$ cat config.mk
export PLATFORM = asap7
export DESIGN_NAME = codec_smpl_src
export DESIGN_NICKNAME = d
export VERILOG_FILES = /design/src/rtl/codec_smpl_src.sv
export SDC_FILE = /design/constraint.sdc
export NUM_CORES = 1
export LEC_CHECK = 0
export BUFFER_PORTS_ARGS = -buffer_cell BUFx2_ASAP7_75t_R
export CAP_MARGIN = 20
export CORE_UTILIZATION = 28
export CORNER = BC
export DETAILED_ROUTE_END_ITERATION = 10
export PLACE_DENSITY_LB_ADDON = 0.25
export RECOVER_POWER = 50
export SETUP_SLACK_MARGIN = 2.0
export SYNTH_ARGS = -nofsm -noshare
export SYNTH_HDL_FRONTEND = slang
export SYNTH_SLANG_ARGS = --single-unit
$ cat constraint.sdc
# times in ps, capacitances in fF
create_clock -name clk -period 230 [get_ports clk]
set_input_delay 23 -clock clk [delete_from_list [all_inputs] [get_ports clk]]
set_output_delay 23 -clock clk [all_outputs]
set_load 5 [all_outputs]
$ cat src/rtl/codec_smpl_src.sv
// codec_smpl_src: serial audio receiver for the sample circular buffers.
// It generates the codec clocks from a free-running 10-bit divider and
// deserializes left-justified, MSB-first stereo frames from SDin. It
// presents one left/right word pair per 1024-clk frame and raises a
// one-cycle valid strobe with each pair.
//
// Ports:
//   clk         system clock
//   rst_n       synchronous active-low reset
//   SDin        serial data from codec ADC (synchronous to SCLK)
//   MCLK        codec master clock  (cnt[1])
//   SCLK        serial bit clock    (cnt[4])
//   LRCLK       channel select      (cnt[9]; 0 = left, 1 = right)
//   codec_rst_n codec reset, rst_n delayed by one clk
//   lft_smpl    last complete left word
//   rght_smpl   last complete right word
//   smpl_vld    one-cycle strobe; lft_smpl/rght_smpl hold a new frame
module codec_smpl_src #(
  parameter int unsigned SKIP_FRAMES = 2
) (
  input  logic        clk,
  input  logic        rst_n,
  input  logic        SDin,
  output logic        MCLK,
  output logic        SCLK,
  output logic        LRCLK,
  output logic        codec_rst_n,
  output logic [15:0] lft_smpl,
  output logic [15:0] rght_smpl,
  output logic        smpl_vld
);

  localparam logic [3:0] SKIP = 4'(SKIP_FRAMES);

  logic [9:0]  cnt_q, cnt_d;
  logic [15:0] shift_q, shift_d;
  logic [15:0] lft_shadow_q, lft_shadow_d;
  logic [15:0] lft_q, lft_d;
  logic [15:0] rght_q, rght_d;
  logic        vld_q, vld_d;
  logic [3:0]  frame_cnt_q, frame_cnt_d;
  logic        codec_rst_q;
  logic        frame_done;

  always_comb begin
    cnt_d        = cnt_q + 10'd1;
    shift_d      = shift_q;
    lft_shadow_d = lft_shadow_q;
    lft_d        = lft_q;
    rght_d       = rght_q;
    vld_d        = 1'b0;
    frame_cnt_d  = frame_cnt_q;
    frame_done   = (cnt_q == 10'd1008);

    // Capture on the edge at which SCLK rises.
    if (cnt_q[4:0] == 5'd15) begin
      shift_d = {shift_q[14:0], SDin};
    end

    // Left word is complete after the last capture of the first half.
    if (cnt_q == 10'd496) begin
      lft_shadow_d = shift_q;
    end

    // Both registers update every frame; only the strobe is gated
    // by the settle count.
    if (frame_done) begin
      lft_d  = lft_shadow_q;
      rght_d = shift_q;
      vld_d  = (frame_cnt_q == SKIP);
      if (frame_cnt_q != SKIP) begin
        frame_cnt_d = frame_cnt_q + 4'd1;
      end
    end
  end

  always_ff @(posedge clk) begin
    codec_rst_q <= rst_n;
    if (!rst_n) begin
      cnt_q        <= '0;
      shift_q      <= '0;
      lft_shadow_q <= '0;
      lft_q        <= '0;
      rght_q       <= '0;
      vld_q        <= 1'b0;
      frame_cnt_q  <= '0;
    end else begin
      cnt_q        <= cnt_d;
      shift_q      <= shift_d;
      lft_shadow_q <= lft_shadow_d;
      lft_q        <= lft_d;
      rght_q       <= rght_d;
      vld_q        <= vld_d;
      frame_cnt_q  <= frame_cnt_d;
    end
  end

  assign MCLK        = cnt_q[1];
  assign SCLK        = cnt_q[4];
  assign LRCLK       = cnt_q[9];
  assign codec_rst_n = codec_rst_q;
  assign lft_smpl    = lft_q;
  assign rght_smpl   = rght_q;
  assign smpl_vld    = vld_q;

endmodule

==> results of run 1 <==
-- kinds of logic after synthesis --
family,Yosys count,synth area share
XOR/XNOR,3,0.0101
buffers and inverters,97,0.124
AND/OR/NAND/NOR,85,0.161
flip-flops,80,0.488
AO/OA/AOI/OAI,89,0.217
-- stage by stage --
step / total power [mW] / hold slack, ps / utilization / cells / cell area (um^2)
CTS: 0.995 / 4.62 / 0.321 / 491 / 54.2
detailed placement: 0.566 / 45.8 / 0.307 / 474 / 51.8
global placement: 0.566 / 45.7 / 0.307 / 474 / 51.8
finish: 0.986 / 5.70 / 0.321 / 491 / 54.1
global route: 1.01 / 3.47 / 0.321 / 491 / 54.1
floorplan: 0.564 / 13.8 / - / 354 / 47.8
-- registers in the layout, summed over array words and instances, names as in the netlist --
name and cells:
lft_shadow_q 16, codec_rst_n 1, cnt_q 10, rght_smpl 16
shift_q 16, smpl_vld 1, lft_smpl 16, frame_cnt_q 4
-- layer usage --
metal | global-route usage | vias to the layer above | routed length [um]
M7 | 0 | - | 0
M6 | 0 | 0 | 0
M5 | 0.0199 | 0 | 27
M4 | 0.0181 | 32 | 54
M3 | 0.0821 | 115 | 358
M2 | 0.101 | 1535 | 350
M1 | - | 1230 | -
-- worst max path at each step --
stage | start | endpoint | slack, ps | cells past startpoint
after floorplan | cnt_q[5] | lft_smpl[4] | 29 | 6
after global placement | cnt_q[7] | lft_smpl[0] | 25 | 5
after detailed placement | cnt_q[7] | lft_smpl[1] | 23 | 5
after CTS | cnt_q[9] | LRCLK | 15 | 3
after global routing | cnt_q[9] | LRCLK | 7 | 3
final | cnt_q[9] | LRCLK | 17 | 3
-- worst register-to-register path, stage by stage, from the launching register on --
cell	delay, ps
DFFHQNx1	44
OR4x1	42
OR5x2	47
BUFx3	28
NAND2x1	21
OA211x2	21
-- final cells by class --
| type | instances | area, um^2 | area share |
|---|---|---|---|
| flip-flops and latches | 80 | 23.3 | 0.431 |
| repair buffers | 50 | 3.94 | 0.0728 |
| multi-input cells | 177 | 18.6 | 0.343 |
| well taps | 96 | 2.80 | 0.0518 |
| inverters | 72 | 3.15 | 0.0582 |
| clock inverters | 2 | 0.146 | 0.00270 |
| clock buffers | 14 | 2.17 | 0.0402 |
-- timing repair --
action | CTS | global route
endpoints found under the hold margin | 1 | 0
resized for setup | 0 | 0
setup endpoints to repair | 0 | 0
hold buffers | 1 | 0
-- power by group through the flow --
stage | Combinational, mW | Sequential, mW | Clock, mW
5_1_grt | 0.0192 | 0.527 | 0.463
3_3_place_gp | 0.0185 | 0.548 | 0
2_1_floorplan | 0.0189 | 0.545 | 0
4_1_cts | 0.0190 | 0.527 | 0.449
6_report | 0.0180 | 0.527 | 0.440
3_5_place_dp | 0.0186 | 0.548 | 0
-- placed cells by master, fill, tap and decap left out, drive strengths merged --
master and n:
DFFHQN 80, NAND3 1, OR4 5, NAND2 53, NOR2 3, OR2 3
OAI21 22, XNOR2 1, OR5 4, AND3 7, XOR2 2, AND2 4
OA211 66, INV 74, OR3 5, OA21 1, BUF 64
==> results.txt, run 1 <==
Synth cell types -> 21
Antenna diode count -> 0
Worst EP arrival -> 190 ps
Top-count cell post-synth -> DFFHQNx1
Layout Nets -> 393
RSZ-0062 raised after global routing -> false
Initial Util -> 0.284
Overflow after GRT -> 0
Crit path capture type -> output pin
Crit Reg-Reg Startpoint -> cnt_q[7]
Synth cell count leaders -> DFFHQNx1, INVx1, OA211x2, NAND2x1, OAI21x1
Cell count after synthesis -> 354
R2R Path End -> rght_smpl[4]
Via count -> 2912
Wire length per cell -> 1.61 um
Crit share post-route -> 0.926
VDD IR max -> 4.05 mV
Fill cell count -> 823
Via/cell ratio -> 5.93
Fin crit period -> 213 ps
Top_reg_cell synth -> DFFHQNx1
Hold Crit Class -> in2reg
NetSw -> 0.202 mW
Synthesis Warnings -> 1
Hold Path End -> shift_q[0]
Fmax -> 4700 MHz
Setup Buffers After CTS -> 0
Largest net degree at the start of global routing -> 39
Max_cap viols -> 0
Core Region -> 169 um^2
Mapped cell area -> 47.8 um^2
Vias in the first global route -> 2756
Hold path start -> SDin
Final hold vios -> 0
Worst skew pair latency -> 48 ps
Clock Pin Slew Worst Setup and Hold Paths -> 18 ps
CP Buf/Inv Count -> 3
Clk sinks -> 80
Post-synth net total -> 357
Number of synthesized register bits -> 80
Setup ws final -> 17.0 ps
Crit-path slowest cell -> DFFHQNx1
Global-route wire length before repair -> 1300 um
Clk buf depth -> 2
Die area -> 227 um^2
Slew headroom -> 0.744
Register area share after synthesis -> 0.488
Setup tns final -> 0 ps
Die Height -> 15.1 um
Leakage dissipation -> 35.4 nW
Hpwl dp -> 522 um
Final setup vio count -> 0
CP Launch Type -> register
Routed WL -> 790 um
Share of power burned in registers -> 0.535
Worst slew pin tran -> 82.0 ps
Switching Fraction -> 0.205
Max-slew violation count -> 0
Die width -> 15.1 um
Layout area overhead -> 13.1%
Gr usage total -> 0.0451
Delay-heaviest family, CP -> buffers and inverters
Post-synth top area share -> 0.488
Mapped Avg Cell Area -> 0.135 um^2
CP max stage delay -> 52 ps
Worst setup path class -> reg2out
CTS root buf -> BUFx4
Max FO, Critical Path -> 13
H-tree depth -> 3
R2R depth -> 5
Row Count -> 48
Async SR Flop Fraction -> 0
R2r setup slk -> 21 ps
Drt pass-1 iters -> 4
IO Count -> 40
Pre-CTS setup slack -> 23.3 ps
Clock Skews -> 3.09 ps
Dominant cells by area after synthesis -> DFFHQNx1, OA211x2, NAND2x1, INVx1, OAI21x1
Largest area contributor in the netlist -> DFFHQNx1
TritonCTS clock tree -> done
Clock group share of total power -> 0.447
Number of nets with antenna violations after routing -> 0
Power Dens Cells -> 18200 nW/um^2
DRC -> 0
Hold Path Stages -> 3
Req. time, crit path -> 207 ps
P_int -> 0.783 mW
Share of cells above drive strength 1 -> 0.365
CTS Buf Count -> 9
Global placement routability congestion -> 0.505
Outcome -> finished, final reports clean
Combinational power share -> 0.018
Critical Path, Cell by Cell -> INVx1 -> BUFx6f -> BUFx2
I/O Buffers -> 39
First DRT Iteration DRCs -> 110
Power figures use the tool's default switching activity.
==> run 2, diff against run 1 <==
Settings changed: CELL_PAD_IN_SITES_DETAIL_PLACEMENT from default to 2, CELL_PAD_IN_SITES_GLOBAL_PLACEMENT from default to 2, CORE_MARGIN from default to 1.2.
==> run 2 against run 1 <==
Compared with the run above:
- critical path depth is 2 higher
- non-clock buffer count is 1 lower
- clock power fell by 4%
- largest cell class unchanged
- largest power group unchanged
- highest routed layer unchanged
==> results.txt, run 2 (synthesis results as in run 1) <==
P_int -> 0.760 mW (-2.9%)
Fmax -> 4610 MHz (-1.7%)
Max-slew violation count -> 0 (unchanged)
Hold_buf cts -> 1 (unchanged)
Combinational power share -> 0.018 (about the same)
Global-route wire length before repair -> 1410 um (+8.9%)
Hold Crit Class -> in2reg
Final hold vios -> 0 (unchanged)
Max FO, Critical Path -> 40 (+27)
VDD IR max -> 4.36 mV (+7.7%)
Hpwl dp -> 575 um (+10%)
Clock Pin Slew Worst Setup and Hold Paths -> 19 ps (about the same)
Pre-CTS setup slack -> 20.2 ps (-3.08 ps)
DRC -> 0 (unchanged)
Clock group share of total power -> 0.438 (-0.009)
First DRT Iteration DRCs -> 83 (-25%)
Share of power burned in registers -> 0.544 (+0.009)
Initial Util -> 0.290 (+0.00603)
Crit share post-route -> 0.942 (+0.0164)
M4 Wirelength -> 47 um (-13%)
H-tree depth -> 3 (unchanged)
NetSw -> 0.208 mW (+3.0%)
Power Dens Cells -> 18000 nW/um^2 (-1.1%)
Die Height -> 15.5 um (+2.7%)
Fin crit period -> 217 ps (+3.77 ps)
IO Count -> 40 (unchanged)
Max_cap viols -> 0 (unchanged)
Die area -> 239 um^2 (+5.4%)
Most frequent cells in the layout -> DFFHQNx1, INVx1, OA211x2
Drt pass-1 iters -> 3 (-1)
Slew headroom -> 0.637 (-0.107)
Row Count -> 47 (-2.1%)
Largest net degree at the start of global routing -> 50 (+28%)
Wire length per cell -> 1.75 um (+9.0%)
Worst setup path class -> reg2reg
Setup Buffers After CTS -> 0 (unchanged)
Layout area overhead -> 12.4%
Outcome -> finished, final reports clean
Crit path capture type -> register
Number of nets with antenna violations after routing -> 0 (unchanged)
CTS resizes -> 0 (unchanged)
Clk sinks -> 80 (unchanged)
Worst EP arrival -> 258 ps (+68 ps)
Vias in the first global route -> 2871 (+4.2%)
Final Power -> 0.969 mW (-1.7%)
Worst slew pin tran -> 116 ps (+34.2 ps)
Via/cell ratio -> 6.03 (+1.6%)
Die width -> 15.5 um (+2.7%)
I/O Buffers -> 39 (unchanged)
TritonCTS clock tree -> done
Setup ws final -> 13.2 ps (-3.77 ps)
Setup tns final -> 0 ps (unchanged)
Commonest non-fill, non-tap cell in the layout -> DFFHQNx1
Clk buf depth -> 2 (unchanged)
Layout Nets -> 392 (-0.25%)
Via count -> 2941 (+1.0%)
Final setup vio count -> 0 (unchanged)
Routed WL -> 856 um (+8.4%)
Req. time, crit path -> 271 ps (+64 ps)
RSZ-0062 raised after global routing -> false
Leakage dissipation -> 35.0 nW (-1.1%)
Overflow after GRT -> 0 (unchanged)
CTS Buf Count -> 9 (unchanged)
Antenna diode count -> 0 (unchanged)
CTS root buf -> BUFx4
Share of cells above drive strength 1 -> 0.363 (-0.00161)
Switching Fraction -> 0.215 (+0.00980)
Clock Skews -> 2.80 ps (-0.290 ps)
Gr usage total -> 0.0459 (+0.000801)
WL M2 -> 424 um (+21%)
Fill cell count -> 902 (+9.6%)
CP Launch Type -> register
DR WL M3 -> 350 um (-2.2%)
Final Core Density -> 0.325 (+0.00471)
Core Region -> 165 um^2 (-2.1%)
Global placement routability congestion -> 0.515 (+2.0%)
Worst skew pair latency -> 48 ps (about the same)
==> run 2: cell count changes in the layout (fill, tap and decap cells not counted), sizes merged <==
cell and delta:
BUF -1
==> run 2: layout make-up <==
type / instances / area [um^2] / share of cell area
Clock buffer: 14 / 2.01 / 0.0374
Clock inverter: 2 / 0.175 / 0.00326
Inverter: 72 / 3.15 / 0.0586
Multi-Input combinational cell: 177 / 18.6 / 0.345
Sequential cell: 80 / 23.3 / 0.434
Tap cell: 94 / 2.74 / 0.0510
Timing Repair Buffer: 49 / 3.78 / 0.0703
==> run 2: per-layer routing <==
layer / global-route usage / vias up / share of wire
M1: - / 1228 / -
M2: 0.111 / 1606 / 0.50
M3: 0.0755 / 79 / 0.41
M4: 0.0161 / 28 / 0.055
M5: 0.0242 / 0 / 0.040
M6: 0 / 0 / 0
M7: 0 / - / 0
==> run 2: worst paths after layout <==
path                 start           end  slack, ps  cells after the start
setup / recovery  cnt_q[7]  lft_smpl[10]         13                      5
hold / removal        SDin    shift_q[0]          7                      3
hold reg to reg   cnt_q[7]      cnt_q[7]         49                      2
setup reg to reg  cnt_q[7]  lft_smpl[10]         13                      5
==> run 2: critical path, cell delays in order (launching register included) <==
cell and delay, ps:
DFFHQNx1 44, OR4x1 42, OR5x2 45, BUFx6f 20, NAND2x1 16, OA211x2 21
==> run 2: power by group through the flow <==
stage | Sequential, mW | Clock [mW] | Combinational (mW)
detailed placement | 0.548 | 0 | 0.0183
global route | 0.527 | 0.447 | 0.0187
finish | 0.527 | 0.424 | 0.0176
CTS | 0.527 | 0.433 | 0.0187
global placement | 0.548 | 0 | 0.0182
floorplan | 0.545 | 0 | 0.0189
==> run 2: stage by stage <==
stage                     hold slack (ps)  std cells  cell area, um^2
after global placement               47.2        471             51.7
final                                6.93        488             53.7
after CTS                            4.77        488             53.9
after floorplan                      13.8        354             47.8
after detailed placement             47.2        471             51.7
after global routing                 3.54        488             53.7
